--- src/rtl/ctrl_pkg.sv ---
// ctrl_pkg: shared definitions for the pipelined control unit.
//   - opcode constants for the 16-bit, 4-bit-opcode CPU
//   - ALU operation constants
//   - ctrl_t: control bundle carried through ID/EX, EX/MEM, MEM/WB
//   - state_t: drain/halt FSM states
package ctrl_pkg;

   localparam int CTRL_ALU_W = 3;

   localparam logic [3:0] OP_ADD    = 4'h0;
   localparam logic [3:0] OP_SUB    = 4'h1;
   localparam logic [3:0] OP_XOR    = 4'h2;
   localparam logic [3:0] OP_RED    = 4'h3;
   localparam logic [3:0] OP_SLL    = 4'h4;
   localparam logic [3:0] OP_SRA    = 4'h5;
   localparam logic [3:0] OP_ROR    = 4'h6;
   localparam logic [3:0] OP_PADDSB = 4'h7;
   localparam logic [3:0] OP_LW     = 4'h8;
   localparam logic [3:0] OP_SW     = 4'h9;
   localparam logic [3:0] OP_LHB    = 4'hA;
   localparam logic [3:0] OP_LLB    = 4'hB;
   localparam logic [3:0] OP_B      = 4'hC;
   localparam logic [3:0] OP_BR     = 4'hD;
   localparam logic [3:0] OP_PCS    = 4'hE;
   localparam logic [3:0] OP_HLT    = 4'hF;

   localparam logic [CTRL_ALU_W-1:0] ALU_ADD    = 3'b000;
   localparam logic [CTRL_ALU_W-1:0] ALU_SUB    = 3'b001;
   localparam logic [CTRL_ALU_W-1:0] ALU_XOR    = 3'b010;
   localparam logic [CTRL_ALU_W-1:0] ALU_RED    = 3'b011;
   localparam logic [CTRL_ALU_W-1:0] ALU_SLL    = 3'b100;
   localparam logic [CTRL_ALU_W-1:0] ALU_SRA    = 3'b101;
   localparam logic [CTRL_ALU_W-1:0] ALU_ROR    = 3'b110;
   localparam logic [CTRL_ALU_W-1:0] ALU_PADDSB = 3'b111;

   typedef struct packed {
      logic                  jump;
      logic                  branch;
      logic                  memread;
      logic                  memtoreg;
      logic                  memwrite;
      logic                  alusrc;
      logic                  regwrite;
      logic                  halt;
      logic [CTRL_ALU_W-1:0] alu_op;
   } ctrl_t;

   typedef enum logic [1:0] {
      ST_RUN    = 2'd0,
      ST_DRAIN  = 2'd1,
      ST_HALTED = 2'd2
   } state_t;

endpackage

--- src/rtl/ctrl_decode.sv ---
// ctrl_decode: combinational opcode -> control bundle decode for the ID stage.
// Ports:
//   opcode   in   4-bit opcode
//   ctrl     out  control bundle
//   rs_used  out  instruction reads rs
//   rt_used  out  instruction reads rt
module ctrl_decode
   import ctrl_pkg::*;
(
   input  logic [3:0] opcode,
   output ctrl_t      ctrl,
   output logic       rs_used,
   output logic       rt_used
);

   always_comb begin
      ctrl = '0;
      case (opcode)
         OP_ADD:    ctrl.alu_op = ALU_ADD;
         OP_SUB:    ctrl.alu_op = ALU_SUB;
         OP_XOR:    ctrl.alu_op = ALU_XOR;
         OP_RED:    ctrl.alu_op = ALU_RED;
         OP_SLL:    begin ctrl.alu_op = ALU_SLL; ctrl.alusrc = 1'b1; end
         OP_SRA:    begin ctrl.alu_op = ALU_SRA; ctrl.alusrc = 1'b1; end
         OP_ROR:    begin ctrl.alu_op = ALU_ROR; ctrl.alusrc = 1'b1; end
         OP_PADDSB: ctrl.alu_op = ALU_PADDSB;
         OP_LW: begin
            ctrl.alu_op   = ALU_ADD;
            ctrl.alusrc   = 1'b1;
            ctrl.memread  = 1'b1;
            ctrl.memtoreg = 1'b1;
         end
         OP_SW: begin
            ctrl.alu_op   = ALU_ADD;
            ctrl.alusrc   = 1'b1;
            ctrl.memwrite = 1'b1;
         end
         OP_LHB, OP_LLB: begin
            ctrl.alu_op = ALU_ADD;
            ctrl.alusrc = 1'b1;
         end
         OP_B:      ctrl.branch = 1'b1;
         OP_BR: begin
            ctrl.branch = 1'b1;
            ctrl.jump   = 1'b1;
            ctrl.alusrc = 1'b1;
         end
         OP_HLT:    ctrl.halt = 1'b1;
         default:   ;  // PCS: only regwrite, set below
      endcase
      ctrl.regwrite = !(opcode inside {OP_SW, OP_B, OP_BR, OP_HLT});
      // rs: all ALU ops plus LW/SW address base, and BR target
      rs_used = (opcode <= OP_SW) || (opcode == OP_BR);
      // rt: two-operand ALU ops, and SW store data
      rt_used = (opcode <= OP_RED) || (opcode == OP_PADDSB) || (opcode == OP_SW);
   end

endmodule

--- src/rtl/ctrl_pipe.sv ---
// ctrl_pipe: pipelined control unit for the five-stage datapath.
// Decodes in ID, carries valid/control/rd through EX, MEM and WB,
// detects load-use hazards, applies branch flushes, drains on HLT.
// Ports:
//   clk, rst_n                  clock, async active-low reset
//   id_valid, id_opcode         instruction in IF/ID
//   id_rs, id_rt, id_rd         register fields in ID
//   ex_br_taken                 branch resolved taken in EX
//   stall_o, flush_o            hold PC+IF/ID, squash IF/ID
//   ex_alu_op .. ex_jump        EX controls
//   mem_read, mem_write         MEM controls
//   wb_regwrite, wb_memtoreg    WB controls
//   wb_rd                       WB destination register
//   halted_o                    core halted (sticky until reset)
module ctrl_pipe
   import ctrl_pkg::*;
#(
   parameter int REG_AW  = 4,
   parameter int ALU_OPW = 3
) (
   input  logic               clk,
   input  logic               rst_n,
   input  logic               id_valid,
   input  logic [3:0]         id_opcode,
   input  logic [REG_AW-1:0]  id_rs,
   input  logic [REG_AW-1:0]  id_rt,
   input  logic [REG_AW-1:0]  id_rd,
   input  logic               ex_br_taken,
   output logic               stall_o,
   output logic               flush_o,
   output logic [ALU_OPW-1:0] ex_alu_op,
   output logic               ex_alusrc,
   output logic               ex_branch,
   output logic               ex_jump,
   output logic               mem_read,
   output logic               mem_write,
   output logic               wb_regwrite,
   output logic               wb_memtoreg,
   output logic [REG_AW-1:0]  wb_rd,
   output logic               halted_o
);

   // stage 1 = ID/EX, 2 = EX/MEM, 3 = MEM/WB
   localparam int STAGES = 3;

   ctrl_t              dec;
   logic               rs_used, rt_used;
   logic [STAGES:1]    vld_pipe;
   ctrl_t              ctl_pipe [STAGES:1];
   logic [REG_AW-1:0]  rd_pipe  [STAGES:1];
   state_t             state, state_nxt;
   logic               hazard;
   logic               ins_vld;  // ID instruction enters EX at this edge

   ctrl_decode u_dec (
      .opcode  (id_opcode),
      .ctrl    (dec),
      .rs_used (rs_used),
      .rt_used (rt_used)
   );

   // Load-use: loaded value not available to the dependent instruction
   // until the load has left MEM; rd = 0 is the hardwired zero register.
   always_comb begin
      hazard = id_valid && vld_pipe[1] && ctl_pipe[1].memread &&
               (rd_pipe[1] != '0) &&
               ((rs_used && (id_rs == rd_pipe[1])) ||
                (rt_used && (id_rt == rd_pipe[1])));
   end

   // FSM: state register
   always_ff @(posedge clk or negedge rst_n) begin
      if (!rst_n) state <= ST_RUN;
      else        state <= state_nxt;
   end

   // FSM: next state
   always_comb begin
      state_nxt = state;
      case (state)
         ST_RUN:    if (ins_vld && dec.halt) state_nxt = ST_DRAIN;
         ST_DRAIN:  if (vld_pipe[STAGES] && ctl_pipe[STAGES].halt) state_nxt = ST_HALTED;
         ST_HALTED: state_nxt = ST_HALTED;
         default:   state_nxt = ST_RUN;
      endcase
   end

   // FSM: outputs. Flush beats stall; outside RUN only bubbles enter EX.
   always_comb begin
      ins_vld  = (state == ST_RUN) && id_valid && !ex_br_taken && !hazard;
      stall_o  = (state != ST_RUN) || (hazard && !ex_br_taken);
      flush_o  = ex_br_taken && (state != ST_HALTED);
      halted_o = (state == ST_HALTED);
   end

   // Stage registers. Bubbles are stored as all-zero so a halted core
   // naturally settles to empty stages.
   always_ff @(posedge clk or negedge rst_n) begin
      if (!rst_n) begin
         vld_pipe <= '0;
         for (int s = 1; s <= STAGES; s++) begin
            ctl_pipe[s] <= '0;
            rd_pipe[s]  <= '0;
         end
      end else begin
         vld_pipe    <= {vld_pipe[STAGES-1:1], ins_vld};
         ctl_pipe[1] <= ins_vld ? dec   : '0;
         rd_pipe[1]  <= ins_vld ? id_rd : '0;
         for (int s = 2; s <= STAGES; s++) begin
            ctl_pipe[s] <= ctl_pipe[s-1];
            rd_pipe[s]  <= rd_pipe[s-1];
         end
      end
   end

   always_comb begin
      ex_alu_op   = vld_pipe[1] ? ALU_OPW'(ctl_pipe[1].alu_op) : '0;
      ex_alusrc   = vld_pipe[1] && ctl_pipe[1].alusrc;
      ex_branch   = vld_pipe[1] && ctl_pipe[1].branch;
      ex_jump     = vld_pipe[1] && ctl_pipe[1].jump;
      mem_read    = vld_pipe[2] && ctl_pipe[2].memread;
      mem_write   = vld_pipe[2] && ctl_pipe[2].memwrite;
      wb_regwrite = vld_pipe[3] && ctl_pipe[3].regwrite;
      wb_memtoreg = vld_pipe[3] && ctl_pipe[3].memtoreg;
      wb_rd       = vld_pipe[3] ? rd_pipe[3] : '0;
   end

endmodule

--- config.mk ---
export PLATFORM = ihp-sg13g2
export DESIGN_NAME = ctrl_pipe
export DESIGN_NICKNAME = d
export VERILOG_FILES = /design/src/rtl/ctrl_pkg.sv /design/src/rtl/ctrl_decode.sv /design/src/rtl/ctrl_pipe.sv
export SDC_FILE = /design/constraint.sdc
export NUM_CORES = 1
export LEC_CHECK = 0
export ABC_AREA = 1
export BUFFER_PORTS_ARGS = -buffer_cell sg13g2_buf_4
export CAP_MARGIN = 20
export CORE_MARGIN = 20
export CORE_UTILIZATION = 56
export DETAILED_ROUTE_END_ITERATION = 8
export GPL_TIMING_DRIVEN = 0
export HOLD_SLACK_MARGIN = 0.06
export PLACE_DENSITY_LB_ADDON = 0.1
export SYNTH_ARGS = -nofsm -noshare
export SYNTH_HDL_FRONTEND = slang
export SYNTH_SLANG_ARGS = --single-unit
--- constraint.sdc ---
create_clock -name clk -period 2.1 [get_ports clk]
set_input_delay 0.42 -clock clk [delete_from_list [all_inputs] [get_ports clk]]
set_output_delay 0.42 -clock clk [all_outputs]
set_load 0.02 [all_outputs]
* Yosys cells after proc, flatten, opt, wreduce, memory -nomap -nowiden
Cells that the tools add are included.
Storage, ports and cells: register bits after elaboration 36, bits of input ports 20
Operators by class: $lt $le $gt $ge 2, equality and inequality tests 21, muxes and demuxes 14, reductions and logical operators 35
Operators by type and width (count):
- $eq 4x4->1 const B | 7
- $pmux 3 s7 | 1
- $logic_and 1x1->1 | 20
- $eq 4x3->1 const B | 4
- $mux 11 | 1
- $eq 4x2->1 const B | 2
- $eq 4x4->1 | 2
- $mux 4 | 2
- $reduce_bool 4->1 | 2
- $reduce_or 8->1 | 1
- $mux 2 | 3
- $ne 2x2->1 const B | 3
- $pmux 2 s3 | 1
- $logic_or 1x1->1 | 5
- $mux 1 | 5
- $eq 4x1->1 const B | 1
- $le 4x2->1 const B | 1
- $le 4x4->1 const B | 1
- $logic_not 1->1 | 3
- $mux 3 | 1
- $eq 2x1->1 const B | 1
- $eq 2x2->1 const B | 1
- $logic_not 2->1 | 1
- $reduce_and 2->1 | 1
- 2 further kinds | 2

* Longest topological paths before layout
Gate-level depths: netlist (run 1).
word-level depth 11, depth in mapped cells 11, depth with buffers taken out 10

* Modules after synthesis
A second synthesis (run 1) with hierarchy kept.
Unflattened totals: cells, all modules 148, area total of the unflattened synthesis 2678.0 µm²
By module, submodules not included:
- ctrl_pipe | times used 1, cells an instance 124, area each 2478.5 µm², seq. area each 1763.6 µm²
- ctrl_decode | times used 1, cells an instance 24, area each 199.5 µm², seq. area each 0.0 µm²

* Worst setup path after synthesis (run 1)
OpenSTA, ideal clock, no wires.
path type input to output, from input port id_opcode[1], to output port stall_o, arrival time 0.969 ns, setup slack 0.711 ns, stages 9, cell sequence inv_4 nand2_2 nand2_2 nand2_2 nor2_2 nand2_2 nand2_2 nand2_2 o21ai_1
Between the ends: longest elaborated chain between the ends 8, elaborated cells between the ends (all ways) 14, those cells by class order compare: 2; eq/ne: 3; reduce/logical: 9
RTL lines:
- start: declaration | RTL line ctrl_pipe.sv:24 | input logic [3:0] id_opcode,
- $le 4x2->1 / $eq 4x3->1 (equally long branches) | RTL line ctrl_decode.sv:55 | rt_used = (opcode <= OP_RED) || (opcode == OP_PADDSB) || (opcode == OP_SW);
- $logic_or 1x1->1 (2 in series) | RTL line ctrl_decode.sv:55
- $logic_and 1x1->1 | RTL line ctrl_pipe.sv:68 | (rt_used && (id_rt == rd_pipe[1])));
- $logic_or 1x1->1 * | RTL line ctrl_pipe.sv:67 | ((rs_used && (id_rs == rd_pipe[1])) ||
- $logic_and 1x1->1 * | RTL line ctrl_pipe.sv:66 | (rd_pipe[1] != '0) &&
- $logic_and 1x1->1 * | RTL line ctrl_pipe.sv:91 | stall_o = (state != ST_RUN) || (hazard && !ex_br_taken);
- $logic_or 1x1->1 * | RTL line ctrl_pipe.sv:91
- end: declaration | RTL line ctrl_pipe.sv:29 | output logic stall_o,
Every way passes the cells marked *; elsewhere a longest branch is shown, timed or not.

* Final worst setup path (run 1)
Ends and elaborated chain as after synthesis.

==> results.yml, run 1 <==
status:
  status: "completed"
global_routing:
  overflow: 0
  antenna_found_initial: 0
  grt_max_degree: 9
  grtUsageTotal: 0.0532
  first_global_vias: 960
  grt_pass1_wl_um: 6220
clock_tree:
  cts_buffers: 9
  cts_resized: 0
  cts.sinks: 34
  cts_max_level: 3
  cts-root-buf: "buf_2"
  clock_path_buffers: 2
  clock_latency_ps: 230
  cts_tree: "done"
  cts_setup_buffers: 0
  cts_hold_buffers: 0
  path_clk_slew_ps: 60
die:
  tap_cells: 0
  io_pins: 37
  fp.dieH_um: 107
  die-area_um2: 11600
  die_x_um: 107
  coreArea_um2: 4320
  initial_core_util: 0.591
  row_count: 17
drt:
  drc: 0
  wirelength_um: 3890
  wl_per_cell_um: 20.4
  dr.pass1.iters: 4
  viasPerCell: 4.79
  vias: 914
  ant_nets: 0
  first_iter_violations: 21
timing:
  period_minus_slack_ps: 1560
  final_max_slew_viol_count: 0
  skew_ps: 7.81
  tightest_slew_ps: 242
  rsz0062_at_grt: "no"
  holdWs_ps: 195
  setup_viol: 0
  max_freq_mhz: 641
  fin_ws_ps: 540
  tns_ps: 0
  max-slew-margin-rel: 0.903
  fin_crit_sh: 0.743
  hold_violations: 0
  drv_fanout: 0
synth:
  ys_warn_count: 1
  ys_ff_latch: 34
  syn_inst: 134
  synth_nets: 154
  yosysSeqAreaShare: 0.653
  syn_avg_cell_area_um2: 19.0
  netlist_area_um2: 2550
  synth_ff_type: "dfrbpq_1"
  ys_types: 20
power_and_ir_drop:
  ir_worst_vdd_uv: 2650
  leakage_nw: 91.1
  powerDensity_nw_per_um2: 358
setup_path:
  endpoint: "stall_o"
  cp.required_ps: 1680
  arrival_ps: 1140
  ff2ff_setup_slack_ps: 900
  crit-reg2reg-launch: "vld_pipe[1]"
  path_class: "primary input to output port"
  r2r-end: "ctl_pipe[4]"
  cp_max_fo: 5
  crit_path_start_kind: "primary input"
  cp-startpoint: "id_opcode[1]"
  worstSetupEndpointType: "output port"
  r2r_cells: 7
run:
  max_cap_viol_count: 0
placed_design:
  place_ws_ps: 539
  dp_hpwl_um: 3130
  place.gp.congestion: 0.517
  dp.cells: 176
  placed_area_um2: 3120
  port_buffers: 36
layout:
  area_delta_synth_final_pct: 26.7
  diodes: 0
  drive_gt1_frac: 0.351
  fin_cells: 191
  nNetsFinal: 207
  final_area_um2: 3230
hold_path:
  hp-class: "flop to flop"
-- critical path, stage by stage --
cell and delay [ps]:
buf_4 90, nand2_2 80, nand2_2 40, nand2_2 50, nor2_2 60, nand2_2 50, nand2_2 30, nand2_2 80
o21ai_1 110, buf_4 130
-- synth_stat cells, types with 2 or more instances --
cell      instances  area share
xor2_1            6       0.034
xnor2_1           2       0.011
nor2b_1           2      0.0071
nor3_1            5       0.018
a21oi_1           2      0.0071
nand2_2           9       0.038
inv_1            21       0.045
nor2b_2           6       0.030
dfrbpq_1         34        0.65
nor2_2            4       0.017
o21ai_1           2      0.0071
nand2_1          23       0.065
nor2_1            7       0.020
nand3_1           5       0.018
-- placed cells by master, fill, tap and decap left out, types with 2 or more instances in the layout --
cell type,instances
a21oi_1,2
buf_1,6
buf_2,9
buf_4,36
dfrbpq_1,34
inv_1,27
nand2_1,23
nand2_2,9
nand3_1,5
nor2_1,7
nor2_2,4
nor2b_1,2
nor2b_2,6
nor3_1,5
o21ai_1,2
xnor2_1,2
xor2_1,6
-- metal layers --
layer / share of wire / up-vias / routed length, µm / global-route usage
Metal1: - / 542 / - / -
Metal2: 0.59 / 368 / 2280 / 0.147
Metal3: 0.41 / 4 / 1580 / 0.0751
Metal4: 0.0072 / 0 / 28 / 0
Metal5: 0 / - / 0 / 0
-- layout make-up --
| class | instances | area, µm² |
|---|---|---|
| plain buffers | 1 | 23.6 |
| repair buffers | 42 | 566 |
| inverters | 23 | 132 |
| fillers | 180 | 1090 |
| clock buffers | 9 | 81.6 |
| multi-input cells | 76 | 729 |
| clock inverters | 6 | 32.7 |
| flip-flops and latches | 34 | 1670 |
-- metrics by stage --
stage	power (mW)	util
finish	1.16	0.748
global route	1.19	0.748
CTS	1.17	0.748
detailed placement	0.937	0.722
global placement	0.933	0.712
floorplan	0.901	-
-- worst min-delay path by stage --
| stage | cells after the start | to | from | slack [ps] |
|---|---|---|---|---|
| after floorplan | 0 | ctl_pipe[14] | ctl_pipe[3] | 180 |
| after global placement | 0 | rd_pipe[8] | rd_pipe[4] | 180 |
| after detailed placement | 0 | ctl_pipe[17] | ctl_pipe[6] | 180 |
| after CTS | 0 | ctl_pipe[25] | ctl_pipe[14] | 200 |
| after global routing | 0 | ctl_pipe[17] | ctl_pipe[6] | 200 |
| final | 0 | ctl_pipe[25] | ctl_pipe[14] | 200 |
-- registers in the layout, summed over array words and instances (netlist names) --
| name | flops |
|---|---|
| vld_pipe | 3 |
| ctl_pipe | 17 |
| rd_pipe | 12 |
| state | 2 |
-- cell families after synthesis --
kind of cell | count (synthesis) | share of synthesized area
AND/OR/NAND/NOR | 64 | 0.226
flip-flops | 34 | 0.653
AO/OA/AOI/OAI | 4 | 0.0142
buffers and inverters | 24 | 0.0612
XOR/XNOR | 8 | 0.0455
-- power by group --
group	internal [mW]	switching, mW	total (mW)
registers	0.867	0	0.867
logic	0.0304	0.0247	0.0551
clock network	0.0928	0.141	0.234
Note: power is estimated with default switching activity, not from simulation.
==> run 2: changes to the inputs <==
Settings changed: ABC_AREA 1 to 0, CORE_UTILIZATION 56 to 53.
Clock period 2.1 ns to 1.6 ns, I/O delays scaled along.
==> run 2 against run 1 <==
Synthesized cell count shrank 5.2%. Hold slack lost 2.7 ps. Via count up 16%. Critical endpoint unchanged. Largest cell class unchanged. Highest routed layer unchanged.
==> results.yml, run 2 <==
synth:
  synth_ff_type: "dfrbpq_1"
  synth_nets: 147
  ys_ff_latch: 34
  synth_most_common_cell: "dfrbpq_1"
  yosysSeqAreaShare: 0.627
  synthTopCellsByArea: "dfrbpq_1, and2_1, nor4_1"
  syn_avg_cell_area_um2: 20.9
  netlist_area_um2: 2650
  synth_common_cells: "dfrbpq_1, and2_1, nor4_1"
  ys_types: 25
  synth_top_area_share: 0.627
  ys_warn_count: 1
  synth_top_cell_by_area: "dfrbpq_1"
  syn_inst: 127
timing:
  setup_viol: 0
  skew_ps: 3.38
  hold_violations: 0
  period_minus_slack_ps: 1460
  max_freq_mhz: 685
  tns_ps: 0
  fin_ws_ps: 141
  drv_fanout: 0
  fin_crit_sh: 0.912
  holdWs_ps: 193
  max-slew-margin-rel: 0.898
  rsz0062_at_grt: "no"
  final_max_slew_viol_count: 0
  tightest_slew_ps: 255
clock_tree:
  clock_latency_ps: 210
  cts_max_level: 3
  cts-root-buf: "buf_4"
  path_clk_slew_ps: 40
  cts.sinks: 34
  cts_buffers: 9
  cts_hold_buffers: 0
  clock_path_buffers: 2
  cts_tree: "done"
placed_design:
  dp_hpwl_um: 3440
  port_buffers: 34
  dp.cells: 173
  place.gp.congestion: 0.494
  place_ws_ps: 32.2
global_routing:
  grt_pass1_wl_um: 7060
  grt_max_degree: 9
  grtUsageTotal: 0.0549
  overflow: 0
  first_global_vias: 1088
  antenna_found_initial: 0
setup_path:
  cp.required_ps: 1280
  crit_path_start_kind: "primary input"
  path_class: "primary input to output port"
  slowest_stage: "o21ai_1"
  cpMostUsedCell: "o21ai_1"
  cp_cell_sequence: "buf_8 > buf_1 > nor2b_1 > o21ai_1 > nand3b_1 > o21ai_1 > buf_4"
  r2r_cells: 7
  crit-reg2reg-launch: "rd_pipe[2]"
  critical_path.max_stage_delay_ps: 150
  arrival_ps: 1140
  cp_max_fo: 8
  worstSetupEndpointType: "output port"
  r2r-end: "ctl_pipe[6]"
  ff2ff_setup_slack_ps: 340
status:
  status: "completed"
die:
  die-area_um2: 12300
  die_x_um: 111
  initial_core_util: 0.553
  fp.dieH_um: 111
  io_pins: 37
  tap_cells: 0
  row_count: 18
  coreArea_um2: 4800
drt:
  wl_per_cell_um: 23.0
  wirelength_um: 4350
  ant_nets: 0
  drc: 0
  dr.pass1.iters: 4
  viasPerCell: 5.61
  vias: 1061
  first_iter_violations: 49
layout:
  drive_gt1_frac: 0.280
  diodes: 0
  area_delta_synth_final_pct: 28.8
  largest_reg_flops: 17
  fin_cells: 189
  fillerInstances: 212
  seq_area_um2: 1670
  multiInputGateArea_um2: 858
  final_common_cell: "buf_4"
  nNetsFinal: 205
  final_util: 0.712
  reg.largest.list: "ctl_pipe x17, rd_pipe x12, vld_pipe x3"
  top_register: "ctl_pipe"
  layout_common_cells: "buf_4, dfrbpq_1, and2_1"
hold_path:
  min_to: "ctl_pipe[15]"
  min_path_cells: 0
  hold_start: "ctl_pipe[4]"
  hp-class: "flop to flop"
power_and_ir_drop:
  ir_worst_vdd_uv: 2900
  powerDensity_nw_per_um2: 519
  leakage_nw: 113
run:
  max_cap_viol_count: 0
run 2: changes by cell type after synthesis, moves of 6 or more:
cell / change
nor2b_2: -6
nand2_2: -9
nand2b_1: +7
and2_1: +17
nor4_1: +10
nand2_1: -16
inv_1: -18
run 2: cell type report:
type                       instances  area share
buffer                             7      0.0366
multi-input combinational         83       0.251
clock inverter                     6     0.00955
inverter                           3     0.00478
clock buffer                       9      0.0382
timing repair buffer              47       0.173
sequential                        34       0.487
run 2: cells by family after synthesis:
logic type / count (synthesis) / synth area share
and+or+nand+nor: 66 / 0.240
DFF: 34 / 0.627
buffers and inverters: 10 / 0.0533
AOI/OAI and AO/OA: 8 / 0.0287
xor gates and xnor gates: 8 / 0.0437
muxes: 1 / 0.00684
run 2: repair_timing:
item	4_1_cts	5_1_grt
endpoints found under the setup margin	0	1
resized for setup	0	2
setup buffers	0	1
run 2: power breakdown:
group          internal (mW)  switching, mW  total [mW]
combinational         0.0763         0.0690       0.145
sequential              1.20         0.0176        1.22
clock                  0.217          0.189       0.406
total                   1.50          0.276        1.77
run 2: worst max path at each step:
stage	to	cells after the start	from	slack, ps
6_report	stall_o	7	id_opcode[2]	140
4_1_cts	stall_o	7	id_opcode[1]	40
2_1_floorplan	stall_o	5	id_opcode[1]	360
5_1_grt	stall_o	5	rd_pipe[2]	50
3_3_place_gp	stall_o	6	id_rt[0]	220
3_5_place_dp	ctl_pipe[6]	8	id_opcode[1]	30
run 2: stage by stage:
stage	power, mW	cell area (µm²)
6_report	1.77	3420
5_1_grt	1.84	3420
4_1_cts	1.78	3400
3_5_place_dp	1.38	3240
3_3_place_gp	1.37	3150
2_1_floorplan	1.30	2650
run 2: worst max-delay path: cells and delay by family:
family / cells / cell delay (ps)
AO/OA/AOI/OAI: 2 / 280
AND/OR/NAND/NOR: 2 / 220
buffers and inverters: 3 / 320
run 2: layer usage:
metal	wire length, µm	track usage
Metal5	0	0
Metal2	2500	0.151
Metal3	1800	0.0786
Metal4	47	0
==> run 3: changes to the inputs <==
Settings changed: PLACE_DENSITY set to 0.8, PLACE_DENSITY_LB_ADDON 0.1 to not set.
==> run 3 against run 2 <==
Routed wire length fell by 2.3%. Sequential power about the same. Largest cell class unchanged. Die area stayed put. Highest routed layer unchanged. Register-to-register slack got worse by 50 ps. Fmax fell by 4.2%. Cell count is 1.1% lower. Critical path depth stayed put. Global-route usage down 0.14 points. Total power decreased by 0.36%. Hold slack improved by 1.5 ps.
==> results.yml, run 3 (synthesis gave the netlist of run 2 again) <==
timing:
  skew_ps: 3.12
  final_max_slew_viol_count: 0
  setup_viol: 0
  drv_fanout: 0
  fin_ws_ps: 76.6
  period_minus_slack_ps: 1520
  rsz0062_at_grt: "no"
  fin_crit_sh: 0.952
  hold_violations: 0
  tns_ps: 0
  max-slew-margin-rel: 0.892
  tightest_slew_ps: 271
  max_freq_mhz: 656
global_routing:
  grt_pass1_wl_um: 7030
  grt_max_degree: 9
  first_global_vias: 1118
  antenna_found_initial: 0
  overflow: 0
  grtUsageTotal: 0.0534
setup_path:
  crit-reg2reg-launch: "rd_pipe[0]"
  cp_max_fo: 8
  arrival_ps: 1200
  path_class: "primary input to output port"
  crit_path_start_kind: "primary input"
  r2r_cells: 6
  ff2ff_setup_slack_ps: 290
  critical_path.max_stage_delay_ps: 200
  r2r-end: "ctl_pipe[6]"
  cp_cell_sequence: "buf_8 > buf_1 > mux2_1 > o21ai_1 > a21oi_1 > o21ai_1 > buf_4"
  slowest_stage: "mux2_1"
  cpMostUsedCell: "o21ai_1"
  cp.required_ps: 1280
  worstSetupEndpointType: "output port"
clock_tree:
  clock_latency_ps: 210
  path_clk_slew_ps: 40
  cts_setup_buffers: 0
  cts_hold_buffers: 0
  cts_buffers: 9
  cts_tree: "done"
  cts.sinks: 34
  clock_path_buffers: 2
  cts_resized: 0
  cts_max_level: 3
  cts-root-buf: "buf_4"
die:
  tap_cells: 0
  die_x_um: 111
  initial_core_util: 0.553
  fp.dieH_um: 111
  row_count: 18
  io_pins: 37
  die-area_um2: 12300
  coreArea_um2: 4800
drt:
  wirelength_um: 4250
  dr.pass1.iters: 4
  ant_nets: 0
  viasPerCell: 5.64
  drc: 0
  first_iter_violations: 53
  vias: 1054
  wl_per_cell_um: 22.7
status:
  status: "completed"
placed_design:
  place.gp.congestion: 0.512
  dp_hpwl_um: 3450
  port_buffers: 34
  placed_area_um2: 3230
  place_ws_ps: 58.9
power_and_ir_drop:
  ir_worst_vdd_uv: 1660
  powerDensity_nw_per_um2: 521
  leakage_nw: 115
layout:
  final_common_cell: "buf_4"
  drive_gt1_frac: 0.273
  top_register: "ctl_pipe"
  largest_reg_flops: 17
  diodes: 0
  layout_common_cells: "buf_4, dfrbpq_1, and2_1"
  reg.largest.list: "ctl_pipe x17, rd_pipe x12, vld_pipe x3"
  final_area_um2: 3390
  fillerInstances: 209
  final_util: 0.706
  nNetsFinal: 203
  area_delta_synth_final_pct: 27.8
hold_path:
  min_to: "rd_pipe[8]"
  hold_start: "rd_pipe[4]"
  hp-class: "flop to flop"
  min_path_cells: 0
run:
  max_cap_viol_count: 0
[run 3: changes by cell type in the layout (fill, tap and decap cells not counted)]
| cell | delta |
|---|---|
| nor4_1 | +1 |
| buf_1 | -1 |
| nor4_2 | -1 |
| buf_2 | -1 |
[run 3: layer usage]
layer	up-vias	wire length, µm	part of all wire	GRT usage
Metal3	14	1750	0.41	0.0771
Metal2	466	2460	0.58	0.146
Metal1	574	-	-	-
Metal5	-	0	0	0
Metal4	0	52	0.012	0
[run 3: area by class of cell]
class | count | area, µm² | share of cell area
Clock inverter | 6 | 32.7 | 0.00963
Clock buffer | 9 | 131 | 0.0385
Buffer | 7 | 125 | 0.0369
Multi-Input combinational cell | 83 | 847 | 0.250
Inverter | 3 | 16.3 | 0.00482
Timing Repair Buffer | 45 | 573 | 0.169
Sequential cell | 34 | 1670 | 0.491
[run 3: worst max path at each step]
| stage | from | to | cells past startpoint |
|---|---|---|---|
| after floorplan | id_opcode[1] | stall_o | 5 |
| after global placement | id_rt[0] | stall_o | 6 |
| after detailed placement | id_opcode[1] | ctl_pipe[4] | 8 |
| after CTS | id_opcode[1] | stall_o | 7 |
| after global routing | rd_pipe[0] | stall_o | 5 |
| final | id_opcode[1] | stall_o | 7 |
[run 3: power breakdown]
group          switching [mW]  internal (mW)
Sequential             0.0182           1.20
Clock                   0.187          0.217
Combinational          0.0661         0.0747
Total                   0.271           1.49
[run 3: through the flow]
step / instances / hold slack [ps] / power (mW)
5_1_grt: 187 / 193 / 1.83
6_report: 187 / 194 / 1.77
2_1_floorplan: 127 / 184 / 1.30
3_5_place_dp: 172 / 184 / 1.37
3_3_place_gp: 161 / 184 / 1.36
4_1_cts: 187 / 194 / 1.78
[run 3: critical path, delay by kind of cell]
kind	cells	cell delay [ps]
compound gates	3	350
mux	1	200
buf+inv	3	330
